===== config.mk =====
export PLATFORM = asap7
export DESIGN_NAME = scnn_ip_streamer
export DESIGN_NICKNAME = d
export VERILOG_FILES = /design/src/rtl/scnn_ip_streamer.sv
export SDC_FILE = /design/constraint.sdc
export NUM_CORES = 1
export LEC_CHECK = 0
export BUFFER_PORTS_ARGS = -buffer_cell BUFx2_ASAP7_75t_R
export CORE_ASPECT_RATIO = 2
export CORE_MARGIN = 1.5
export CORE_UTILIZATION = 50
export CORNER = TC
export CTS_CLUSTER_SIZE = 12
export DETAILED_ROUTE_END_ITERATION = 10
export PLACE_DENSITY = 0.9
export SLEW_MARGIN = 20
export SYNTH_ARGS = -nofsm -noshare
export SYNTH_HDL_FRONTEND = slang
export SYNTH_SLANG_ARGS = --single-unit

===== constraint.sdc =====
# times in ps, capacitances in fF
create_clock -name clk -period 705 [get_ports clk]
set_input_delay 35.25 -clock clk [delete_from_list [all_inputs] [get_ports clk]]
set_output_delay 35.25 -clock clk [all_outputs]
set_load 5 [all_outputs]

===== src/rtl/scnn_ip_streamer.sv =====
// Streams one captured compressed activation vector to the PE array, LANES entries per beat,
// turning zero-run lengths into absolute positions. Optional format checking: SCNN_IP_STREAM_CHK_EN.
module scnn_ip_streamer #(
    parameter int VEC_LEN = 16,
    parameter int DATA_W  = 16,
    parameter int IDX_W   = 5,
    parameter int LANES   = 4
) (
    input  logic                         clk,
    input  logic                         rst,
    input  logic                         in_valid,
    output logic                         in_ready,
    input  logic [$clog2(VEC_LEN+1)-1:0] in_count,
    input  logic [VEC_LEN*DATA_W-1:0]    in_vals,
    input  logic [VEC_LEN*IDX_W-1:0]     in_zrun,
    output logic                         out_valid,
    input  logic                         out_ready,
    output logic [LANES*DATA_W-1:0]      out_vals,
    output logic [LANES*IDX_W-1:0]       out_pos,
    output logic [LANES-1:0]             out_mask,
    output logic                         out_last,
    output logic                         err
);

    localparam int CNT_W = $clog2(VEC_LEN + 1);
    localparam int ENT_W = $clog2(VEC_LEN);

    localparam logic [0:0] ST_IDLE   = 1'b0;
    localparam logic [0:0] ST_STREAM = 1'b1;

    logic [0:0]        state_reg;
    logic [CNT_W-1:0]  count_reg;
    logic [CNT_W-1:0]  ptr_reg;
    logic [IDX_W-1:0]  base_reg;
    logic [DATA_W-1:0] vals_reg [VEC_LEN];
    logic [IDX_W-1:0]  zrun_reg [VEC_LEN];

    logic              streaming;
    logic              last;
    logic              fire;
    logic              capture;
    logic [CNT_W-1:0]  count_clamped;
    logic [ENT_W-1:0]  lane_ent [LANES];
    logic [LANES-1:0]  lane_valid;
    logic [IDX_W-1:0]  pos_raw [LANES];
    logic [IDX_W-1:0]  base_next;

    assign streaming     = (state_reg == ST_STREAM);
    assign last          = ({1'b0, ptr_reg} + (CNT_W+1)'(LANES)) >= {1'b0, count_reg};
    assign fire          = streaming & out_ready;
    assign in_ready      = ~streaming | (out_ready & last);
    assign capture       = in_valid & in_ready;
    assign count_clamped = (in_count > CNT_W'(VEC_LEN)) ? CNT_W'(VEC_LEN) : in_count;

    generate
        for (genvar gi = 0; gi < LANES; gi++) begin : lane_g
            assign lane_ent[gi]   = ENT_W'(ptr_reg + CNT_W'(gi));
            assign lane_valid[gi] = streaming &&
                                    (({1'b0, ptr_reg} + (CNT_W+1)'(gi)) < {1'b0, count_reg});
            assign out_vals[gi*DATA_W +: DATA_W] = lane_valid[gi] ? vals_reg[lane_ent[gi]] : '0;
            assign out_pos[gi*IDX_W +: IDX_W]    = lane_valid[gi] ? pos_raw[gi] : '0;
        end
    endgenerate

    // Prefix sum across lanes; base_next is pos(last lane)+1, only used on non-final beats
    // where every lane is valid.
    always_comb begin
        base_next = base_reg;
        for (int k = 0; k < LANES; k++) begin
            pos_raw[k] = base_next + zrun_reg[lane_ent[k]];
            base_next  = pos_raw[k] + IDX_W'(1);
        end
    end

    assign out_valid = streaming;
    assign out_last  = streaming & last;
    assign out_mask  = lane_valid;

    always_ff @(posedge clk) begin
        if (rst) begin
            state_reg <= ST_IDLE;
            count_reg <= '0;
            ptr_reg   <= '0;
            base_reg  <= '0;
        end else if (capture) begin
            state_reg <= ST_STREAM;
            count_reg <= count_clamped;
            ptr_reg   <= '0;
            base_reg  <= '0;
        end else if (fire) begin
            if (last) begin
                state_reg <= ST_IDLE;
            end else begin
                ptr_reg  <= ptr_reg + CNT_W'(LANES);
                base_reg <= base_next;
            end
        end
    end

    always_ff @(posedge clk) begin
        if (capture) begin
            for (int i = 0; i < VEC_LEN; i++) begin
                vals_reg[i] <= in_vals[i*DATA_W +: DATA_W];
                zrun_reg[i] <= in_zrun[i*IDX_W +: IDX_W];
            end
        end
    end

`ifdef SCNN_IP_STREAM_CHK_EN
    logic [IDX_W:0] pos_wide [LANES];
    logic           pos_over;
    logic           err_reg;

    // A lane can only overflow the wide adder if an earlier valid lane already exceeded the range.
    always_comb begin
        logic [IDX_W:0] wprev;
        wprev    = {1'b0, base_reg};
        pos_over = 1'b0;
        for (int k = 0; k < LANES; k++) begin
            pos_wide[k] = wprev + {1'b0, zrun_reg[lane_ent[k]]};
            wprev       = pos_wide[k] + (IDX_W+1)'(1);
            if (lane_valid[k] && (pos_wide[k] > (IDX_W+1)'(VEC_LEN - 1)))
                pos_over = 1'b1;
        end
    end

    always_ff @(posedge clk) begin
        if (rst)
            err_reg <= 1'b0;
        else if ((capture && (in_count > CNT_W'(VEC_LEN))) || (fire && pos_over))
            err_reg <= 1'b1;
    end

    assign err = err_reg;
`else
    assign err = 1'b0;
`endif

endmodule


### Yosys cells after proc, flatten, opt, wreduce, memory -nomap -nowiden

Memories as Yosys holds them, arrays and structs flattened. A register that Yosys moved wholly into a read port is not among the register bits.
Index checks and enable logic that the tools add are counted.

* add/sub/neg operators: 16
* magnitude comparators: 6
* multiplexer cells: 18
* bitwise gates (word level): 7
* reduce and logical (&&, ||, !) cells: 9

Operator list (number)
* 2-to-1 mux 16 bit: 4
* 2-to-1 mux 5 bit: 5
* adder 5 x 1 -> 5 bit (second input constant): 4
* adder 5 bit: 4
* less-than comparator 6 x 5 -> 1 bit: 3
* 2-to-1 mux 4 bit: 4
* adder 5 x 2 -> 6 bit (second input constant): 2
* adder 4 x 2 -> 4 bit (second input constant): 2
* adder 5 x 1 -> 6 bit (second input constant): 1
* adder 5 x 3 -> 6 bit (second input constant): 1
* >= comparator 6 x 5 -> 1 bit: 1
* adder 5 x 3 -> 5 bit (second input constant): 1
* greater-than comparator 5 bit (second input constant): 1
* less-than comparator 5 bit: 1
* 2-to-1 mux 1 bit: 5
* adder 4 x 1 -> 4 bit (second input constant): 1
* AND 1 bit: 4
* logical AND 1 bit: 4
* AND reduction 2 bit: 2
* nonzero test 2 bit: 2
* inverter 1 bit: 2
* OR reduction 2 bit: 1
* OR 1 bit: 1

* register bits after elaboration: 16
* RAM bits: 336
* input bits: 345
* output and inout bits: 92
* word-level logic and storage cells: 62
* memories kept: 2

Memory list
* vals_reg: words 16, bits a word 16, rd ports 4, clocked after memory_dff 1, write ports 16, line 35 `logic [DATA_W-1:0] vals_reg [VEC_LEN];`
* zrun_reg: words 16, bits a word 5, rd ports 4, clocked after memory_dff 1, write ports 16, line 36 `logic [IDX_W-1:0] zrun_reg [VEC_LEN];`

### Logic depth before layout (Yosys ltp)

Gate-level depths: netlist (run 1).

* depth in word-level cells: 8
* mapped depth: 20
* mapped depth without buffers: 18

### Worst setup path before layout (run 1)

Ideal clock, no wire load.

* path kind: register to register
* start point: register (tool-made name)
* end point: register base_reg[4]
* library setup time: 21.5 ps
* arrival time: 682.7 ps
* slack: 0.9 ps
* stages on the path, launching flop included: 19
* path buffers: 3
* period minus slack after synthesis: 704.1 ps
* cells stage by stage: DFFHQNx1 BUFx3 BUFx2 BUFx2 OA211x2 AO21x1 FAx1 INVx1 FAx1 INVx1 FAx1 INVx1 FAx1 FAx1 INVx1 FAx1 AND4x1 XNOR2x2 OAI22x1

RTL lines
* to (signal assigned): line 95 `base_reg <= base_next;`
* to (decl): line 34 `logic [IDX_W-1:0] base_reg;`

==> results.md, run 1 <==
* Fin area at 348 sq um
* Crit-path max FO at 8
* Hold slack at roughly 2.9 ps
* Tmin final at 798 ps
* 1st-iter DRT viols at approximately 740
* Maximum vdd ir drop at ~9.4 mV
* Synth-to-Final Area Change at 44.9%
* DP Area at 268 sq um
* CP top delay family: adder cells
* TritonCTS clock tree: built
* Syn. warnings at 1
* Dpl cells at approximately 2400
* Status: complete, but fails checks
* Final Instance Count excl. Fillers at around 3400
* Internal at around 0.0015 W
* Syn Nets at 2247
* CP most frequent cell: FAx1
* Die area at ~630 sq um
* Final #Nets at ~3500
* Crit path arrival time at roughly 760 ps
* Total grt overflow at 0
* Clock sinks at roughly 350
* Slew headroom at 0.118
* Slew Viols, Final at 0
* H-Tree Level Count at 2
* CP Capture Type: output port
* Worst r2r path cells at 19
* Post-route core utilization at 0.731
* Final setup violating endpoints at 5
* DP Wirelength at approximately 4500 um
* Via count at ~24000
* Top-area cell type share of the netlist area at 0.428
* Die Ht at approximately 34 um
* Root buf cell: BUFx8
* Die Wd at 18.5 um
* Antenna diode count at 0
* Drt wl/cell at roughly 2.6 um
* GRT Total Usage at 0.135
* Flops & latches, synth at between 300 and 400
* Filler cells at between 1500 and 2000
* NetSw at 0.000655 W
* Flip-flop count of the largest register after layout at ~260
* GPL Wtd Cong at 0.587
* Clock latency on the worst-skew pair at between 80 and 90 ps
* Core Box Area at roughly 480 sq um
* Largest net degree at the start of global routing at roughly 110
* Crit Path Class: reg2out
* Starting Density at 0.504
* Setup ws final at -92.7 ps
* Total CTS buffers at 35
* Highest Clock Rate at about 1300 MHz
* Vias in the first global route at 19800
* Synth top area cells: DFFHQNx1, AO21x1, NOR2x1
* Final Hold Fails at 0
* CTS max path bufs at 3
* Critical R2R Capture: base_reg[4]
* Dominant cell by count in the synthesized netlist: AO21x1
* Sequential cell area at a little over 100 sq um
* Drc violations at 0
* Vias per Instance at 6.96
* WP data required at 670 ps
* R2R Setup Slk at -12 ps
* Critical-path top delay cell: DFFHQNx2
* Ys flop type: DFFHQNx1
* Flop pwr share at 0.382
* Worst path cell trace: BUFx4f, NOR2x1, AO21x1, AO21x1, FAx1, INVx1, FAx1, INVx1, FAx1, BUFx3, FAx1, INVx1, FAx1, INVx1, FAx1, XOR2x2, XNOR2x2, AND2x4, BUFx6f
* Avg Synthesized Cell Area at between 0.1 and 0.15 sq um
* Hold/Removal Path Class: in2reg
* Layout cell share with drive strength beyond 1 at 0.544
* Port Buffers at between 400 and 500
* Row count at approximately 110
* # Max-Cap Violations at 0
* Worst-Margin Slew at approximately 280 ps
* Global-route wire length before repair at around 11000 um
* Final period util at 1.13
* Critical Path Source Type: flip-flop
* Largest area contributor in the netlist: DFFHQNx1
* RSZ-0062 raised after global routing: yes
* P_leak at 304 nW
* Min-Delay Path Depth at 4
* Pwr Density at 6180 nW/um^2
* Clock transition at the registers of the reported paths at ~12 ps
* Final WL at a little under 9000 um
* Ys async rst share at 0
* Final setup TNS at -186 ps
* Sw frac at 0.305
* DRT Pass-1 Iters at 4
* Antenna-violating nets left at 0
* Critical Path Max Stage Delay at between 70 and 80 ps
* Proportion of synthesized chip area in sequential cells at 0.428
* WHS Endpoint: vals_reg[7][6]
* Post-Synthesis Cells at roughly 1900
* Count of cell types in the netlist at 32
* Combinational power share at 0.348
* Area of the multi-input gates at 116 sq um
* Layout Skew at 9.33 ps
* Clk pwr share at 0.270
* Ports at between 400 and 500
* Violated checks: setup timing
* Synthesized area at ~240 sq um
* Worst path buffer plus inverter count at 7
* Worst Hold Launch: in_vals[118]
* Post-synth top cells: AO21x1, DFFHQNx1, NOR2x1, INVx1, NAND2x1
routing by layer:
metal,global-route usage,wire (um)
M2,0.263,2490
M3,0.294,4450
M4,0.0549,1310
M5,0.0436,432
M6,0,0
M7,0,6
cell families after synthesis:
| group | share of synthesized area |
|---|---|
| AOI/OAI and AO/OA | 0.249 |
| xor gates and xnor gates | 0.0128 |
| adders and majority gates | 0.0119 |
| buffers and inverters | 0.0886 |
| DFF | 0.428 |
| other | 0.000182 |
| and+or+nand+nor | 0.209 |
area by class of cell:
class / count / area share
inverter: 181 / 0.0229
sequential: 352 / 0.296
clock buffer: 43 / 0.0333
tie: 1 / 0.000126
multi-input combinational: 1217 / 0.334
tap: 228 / 0.0191
timing repair buffer: 1381 / 0.295
clock inverter: 1 / 0.000923
what timing repair did:
action	4_1_cts	5_1_grt
setup buffers	11	4
hold buffers	501	401
hold endpoints to repair	349	181
setup endpoints to repair	5	7
pin swaps	8	13
cloned	0	0
gates resized for setup	7	7
power groups by stage:
stage | Clock [W] | Combinational, W | Sequential (W)
final | 0.000580 | 0.000747 | 0.000821
after global routing | 0.000593 | 0.000769 | 0.000824
after CTS | 0.000572 | 0.000645 | 0.000813
after detailed placement | 0 | 0.000532 | 0.000825
after global placement | 0 | 0.000518 | 0.000823
after floorplan | 0 | 0.000463 | 0.000816
layout by cell type (no fill, tap or decap), types with 4 or more instances in the layout:
cell | netlist | layout
BUFx2 | 74 | 1339
AO21x1 | 370 | 370
NOR2x1 | 350 | 350
DFFHQNx1 | 352 | 349
INVx1 | 179 | 179
NAND2x1 | 152 | 152
OA211x2 | 145 | 145
OA21x2 | 78 | 78
AND2x2 | 37 | 36
BUFx3 | 27 | 34
BUFx16f | 0 | 32
OR2x2 | 15 | 15
XNOR2x2 | 15 | 15
FAx1 | 12 | 12
AND3x1 | 8 | 8
BUFx6f | 38 | 8
OAI21x1 | 7 | 7
OAI22x1 | 5 | 5
AOI21x1 | 5 | 5
BUFx8 | 0 | 5
BUFx10 | 0 | 4
per-stage QoR:
step	total power, W	setup WS [ps]
after floorplan	0.00128	0.856
after detailed placement	0.00136	-19.0
final	0.00215	-92.7
after global routing	0.00219	-112
after global placement	0.00134	13.9
after CTS	0.00203	-66.6
worst max path at each step:
| stage | endpoint | depth (start not counted) |
|---|---|---|
| after global placement | base_reg[4] | 17 |
| final | out_pos[19] | 19 |
| after floorplan | base_reg[4] | 18 |
| after global routing | out_pos[19] | 19 |
| after detailed placement | base_reg[4] | 17 |
| after CTS | out_pos[19] | 19 |
tightest hold or removal path, delay by kind of cell:
| kind | cells | cell delay, ps |
|---|---|---|
| buf+inv | 3 | 49 |
| compound gates | 1 | 20 |
Power figures use the tool's default switching activity.
==> inputs of run 2 (changes only) <==
- CAP_MARGIN: not set -> 10
- REMOVE_ABC_BUFFERS: not set -> 1
==> run 2 against run 1 <==
Net effect: the run still ends with setup timing unresolved; via count is 2.6% lower; wire length decreased by 6.0%; final cell count is 0.47% lower; critical path type unchanged; largest cell class unchanged.
==> results.md, run 2 (synthesis gave the netlist of run 1 again) <==
* Status: complete, but fails checks
* Violated checks: setup timing
* Ports at around 440
* Post-route core utilization at 0.729
* Final #Nets at between 3000 and 4000
* Total CTS buffers at 35
* Most frequent cells in the layout: BUFx2, AO21x1, NOR2x1, DFFHQNx1, INVx1
* Critical Path Max Stage Delay at 63 ps
* Vias in the first global route at about 20000
* Final period util at 1.08
* Synth-to-Final Area Change at 44.5%
* Crit path arrival time at approximately 730 ps
* GRT Total Usage at 0.127
* Via count at approximately 23000
* Antenna diode count at 0
* Final Hold Fails at 0
* # Max-Cap Violations at 0
* Crit Path Class: reg2out
* Total grt overflow at 0
* Crit-path max FO at 4
* Worst r2r path cells at 20
* Worst path cell trace: BUFx6f, NAND2x1, OA211x2, NOR2x2, NOR2x1, FAx1, INVx1, FAx1, INVx1, FAx1, BUFx3, FAx1, INVx1, FAx1, INVx1, FAx1, XOR2x2, XNOR2x2, AND2x4, BUFx6f
* CP top delay family: adder cells
* Root buf cell: BUFx8
* Final WL at slightly above 8000 um
* Antenna-violating nets left at 0
* Worst Hold Launch: in_zrun[12]
* Critical Path Source Type: flip-flop
* Flip-flop count of the largest register after layout at roughly 260
* CP most frequent cell: FAx1
* Clock latency on the worst-skew pair at between 80 and 90 ps
* H-Tree Level Count at 2
* Drt wl/cell at about 2.4 um
* Clock transition at the registers of the reported paths at 13 ps
* Slew Viols, Final at 0
* Highest Clock Rate at 1310 MHz
* Drc violations at 0
* Layout Skew at just under 8 ps
* GPL Wtd Cong at roughly 0.58
* RSZ-0062 raised after global routing: yes
* Final setup TNS at -104 ps
* Place WS at 16.9 ps
* Largest net degree at the start of global routing at around 150
* Critical-path top delay cell: DFFHQNx2
* Vias per Instance at between 6 and 7
* Min-Delay Path Depth at 4
* Pwr Density at around 6100 nW/um^2
* Hold/Removal Path Class: in2reg
* DP Wirelength at roughly 4200 um
* CTS max path bufs at 3
* Filler cells at between 1500 and 2000
* Worst-Margin Slew at 277 ps
* Wire length on M3 at between 4000 and 5000 um
* Global-route wire length before repair at approximately 10000 um
* DRT Pass-1 Iters at 4
* CP Capture Type: output port
* Row count at 114
* Core Box Area at ~480 sq um
* Die Ht at 34.0 um
* Slew headroom at 0.135
* P_leak at 304 nW
* Worst path buffer plus inverter count at 7
* Final setup violating endpoints at 2
* Starting Density at 0.504
* Tmin final at between 700 and 800 ps
* Setup ws final at -58.2 ps
* Port Buffers at between 400 and 500
* Die Wd at between 15 and 20 um
* 1st-iter DRT viols at 624
* Die area at between 600 and 700 sq um
* Layout cell share with drive strength beyond 1 at 0.543
* Clock sinks at 352
* Critical R2R Capture: base_reg[4]
* WP data required at about 670 ps
* DR WL M4 at between 1000 and 1500 um
* Hold slack at between 1 and 1.5 ps
* M2 wire length at approximately 2400 um
* TritonCTS clock tree: built
* WHS Endpoint: zrun_reg[2][2]
* Maximum vdd ir drop at 3.04 mV
* R2R Setup Slk at 2 ps
* Most common cell after layout, fill and taps aside: BUFx2
## run 2: cell types whose count changed in the layout (fill, tap and decap cells not counted), moves of 2 or more
cell / previous run / this run
BUFx10: 4 / 2
BUFx2: 1339 / 1327
BUFx3: 34 / 30
BUFx6f: 8 / 11
## run 2: per-stage QoR
step | area [sq um] | total power (W) | std cells
6_report | 347 | 0.00213 | 3388
3_3_place_gp | 269 | 0.00134 | 2444
2_1_floorplan | 227 | 0.00134 | 1751
4_1_cts | 318 | 0.00203 | 3003
3_5_place_dp | 269 | 0.00135 | 2444
5_1_grt | 347 | 0.00217 | 3388
## run 2: cell type report
| cell class | instances | area [sq um] | share of cell area |
|---|---|---|---|
| tap | 228 | 6.65 | 0.0192 |
| tie | 1 | 0.0437 | 0.000126 |
| clock buffer | 43 | 11.6 | 0.0334 |
| timing repair buffer | 1365 | 101 | 0.292 |
| clock inverter | 1 | 0.321 | 0.000925 |
| multi-input combinational | 1217 | 116 | 0.335 |
| inverter | 181 | 7.98 | 0.0230 |
| sequential | 352 | 103 | 0.296 |
## run 2: worst max-delay path by stage
stage | cells after the start | endpoint | slack (ps)
finish | 20 | out_pos[19] | -58
global placement | 17 | base_reg[4] | 27
detailed placement | 17 | base_reg[4] | 17
CTS | 20 | out_pos[19] | -41
global route | 20 | out_pos[19] | -79
floorplan | 8 | base_reg[0] | -1867
## run 2: power breakdown
part	internal (W)	switching, W	leakage (nW)
registers	0.000735	0.0000834	81.0
clock network	0.000342	0.000231	18.1
logic	0.000401	0.000334	205
total	0.00148	0.000649	304
## run 2: metal layers
metal,global-route usage,vias to the layer above,share of wire
M4,0.0535,360,0.14
M2,0.256,11800,0.30
M1,-,8638,-
M5,0.0456,2,0.055
M3,0.263,2246,0.50
M6,0,2,0
M7,0,-,0.00012
## run 2: worst reg2reg max path, stage delays in order, from the launching register on
cell and delay [ps]:
DFFHQNx2 63, BUFx6f 24, NAND2x1 10, OA211x2 40
NOR2x2 15, NOR2x1 16, FAx1 26, INVx1 22
FAx1 28, INVx1 19, FAx1 45, BUFx3 26
FAx1 54, INVx1 24, FAx1 61, INVx1 24
FAx1 66, BUFx3 33, AND4x1 33, XNOR2x2 40
OAI22x1 16
## run 2: what timing repair did
action | in CTS | in global routing
setup buffers | 12 | 1
hold endpoints to repair | 349 | 180
gates resized for setup | 8 | 3
hold buffers | 503 | 385
pin swaps | 12 | 13
endpoints found under the setup margin | 3 | 4
==> inputs of run 3 (changes only) <==
- CORE_UTILIZATION: 50 -> 40
- PLACE_DENSITY: 0.9 -> 0.77
- TNS_END_PERCENT: not set -> 1
==> run 3 against run 2 <==
Net effect: the flow still finishes with violations (setup timing); clock-buffer cell count rose by 6; power grew 0.39%; clock skew up 1.3 ps; clock power is 2% higher; worst setup slack improved by 6.7 ps; final cell count is 3.6% higher; utilization shrank 13 points; critical path depth is 2 lower; non-clock buffer count grew 91; sequential share of layout area down 0.69 points; wire length is 6.9% lower; flip-flop and latch count stayed put; largest cell class unchanged.
==> results.md, run 3 (synthesis gave the netlist of run 1 again) <==
* Antenna diode count at 0
* Final #Nets at 3601
* Tmin final at roughly 760 ps
* Grt M2 use at 0.218
* GRT Max-Usage Layer: M2
* Die Wd at between 20 and 25 um
* Drc violations at 0
* Clock latency on the worst-skew pair at 91 ps
* Final setup TNS at -102 ps
* Slew Viols, Final at 0
* P_leak at 312 nW
* Final period util at 1.07
* Worst-Margin Slew at 236 ps
* Root buf cell: BUFx8
* Final Hold Fails at 0
* CTS max path bufs at 3
* 1st-iter DRT viols at 600
* Die Ht at 37.6 um
* Layout cell share with drive strength beyond 1 at 0.556
* Ports at 437
* Via count at 22700
* Total grt overflow at 0
* Vias in the first global route at 18900
* Vias per Instance at around 6.5
* Routing usage on M4 at 0.0347
* Status: complete, but fails checks
* Synth-to-Final Area Change at 48.0%
* CP Capture Type: output port
* Maximum vdd ir drop at approximately 3.8 mV
* Final setup violating endpoints at 3
* Global-route wire length before repair at about 9900 um
* Largest net degree at the start of global routing at between 100 and 150
* Die area at ~760 sq um
* WP data required at 670 ps
* Starting Density at 0.405
* Most frequent cells in the layout: BUFx2, AO21x1, DFFHQNx1, NOR2x1, INVx1
* Drt wl/cell at approximately 2.2 um
* H-Tree Level Count at 2
* Port Buffers at roughly 440
* Filler cells at ~2200
* Crit path arrival time at 721 ps
* Row count at around 130
* Violated checks: setup timing
* DRT Pass-1 Iters at 4
* RSZ-0062 raised after global routing: yes
* Area of the multi-input gates at ~120 sq um
* GRT M3 Usage at 0.196
* Total power draw at ~0.0021 W
* Slew headroom at 0.263
* GRT Total Usage at 0.0988
* Antenna-violating nets left at 0
* Flip-flop count of the largest register after layout at approximately 260
* DP Wirelength at between 4000 and 5000 um
* TritonCTS clock tree: built
* Total CTS buffers at 35
* Pwr Density at around 6000 nW/um^2
* Clock sinks at ~350
* Setup ws final at -51.5 ps
* Layout Skew at slightly above 9 ps
* Crit-path max FO at 8
* R2R Setup Slk at around 33 ps
* Core Box Area at 593 sq um
* Hold/Removal Path Class: in2reg
* Clock transition at the registers of the reported paths at 12 ps
* Final WL at about 7600 um
* Sequential cell area at ~100 sq um
* Critical Path Source Type: flip-flop
* Most common cell after layout, fill and taps aside: BUFx2
* Crit Path Class: reg2out
* GPL Wtd Cong at around 0.58
* Highest Clock Rate at about 1300 MHz
* # Max-Cap Violations at 0
==> run 3: path summary, 6_finish.rpt <==
| kind | from | end | cells past startpoint |
|---|---|---|---|
| worst min-delay path | in_vals[227] | vals_reg[14][3] | 4 |
| worst max-delay path | flip-flop | out_pos[19] | 18 |
| worst min register to register | base_reg[1] | base_reg[1] | 1 |
| worst max register to register | flip-flop | base_reg[4] | 19 |
==> run 3: per-layer routing <==
metal,wire (um),part of all wire,vias up
M1,-,-,8827
M2,2530,0.33,11700
M3,3780,0.50,1922
M4,999,0.13,244
M5,290,0.038,0
M6,0,0,0
M7,0,0,-
==> run 3: through the flow <==
| stage | hold WS (ps) | std cells | worst slack [ps] | area (sq um) | util |
|---|---|---|---|---|---|
| after floorplan | 30.0 | 1751 | -1867 | 227 | - |
| after global placement | 51.3 | 2472 | 18.8 | 269 | 0.454 |
| after detailed placement | 51.8 | 2472 | 11.1 | 269 | 0.454 |
| after CTS | -36.8 | 3035 | -41.2 | 319 | 0.539 |
| after global routing | -0.558 | 3511 | -81.6 | 355 | 0.599 |
| final | 4.91 | 3511 | -51.5 | 355 | 0.599 |
==> run 3: timing repair <==
item / in CTS / in global routing
setup buffers: 6 / 1
endpoints found under the hold margin: 349 / 180
setup endpoints to repair: 4 / 3
gates resized for setup: 11 / 1
pin swaps: 9 / 8
hold buffers: 507 / 473
==> run 3: report_power, final <==
part	internal (W)	switching, W	total (W)
combinational	0.000418	0.000316	0.000734
sequential	0.000736	0.0000798	0.000815
clock	0.000350	0.000236	0.000586
total	0.00150	0.000632	0.00214
==> run 3: cell type report <==
class                   instances  area share
repair buffers               1456       0.306
well taps                     254      0.0209
inverters                     181      0.0224
tie cells                       1    0.000123
flip-flops and latches        352       0.289
clock inverters                 1    0.000904
clock buffers                  49      0.0339
multi-input cells            1217       0.327
==> run 3: critical path, cell delays in order, from the launching register on <==
cell and delay (ps):
DFFHQNx2 79, NAND2x1 21, OA211x2 33, NOR2x2 13
NOR2x1 16, FAx1 43, INVx1 21, FAx1 28
INVx1 22, FAx1 35, FAx1 64, INVx1 24
FAx1 66, INVx1 26, FAx1 23, XOR2x2 38
XNOR2x2 37, AND2x4 20, BUFx6f 19
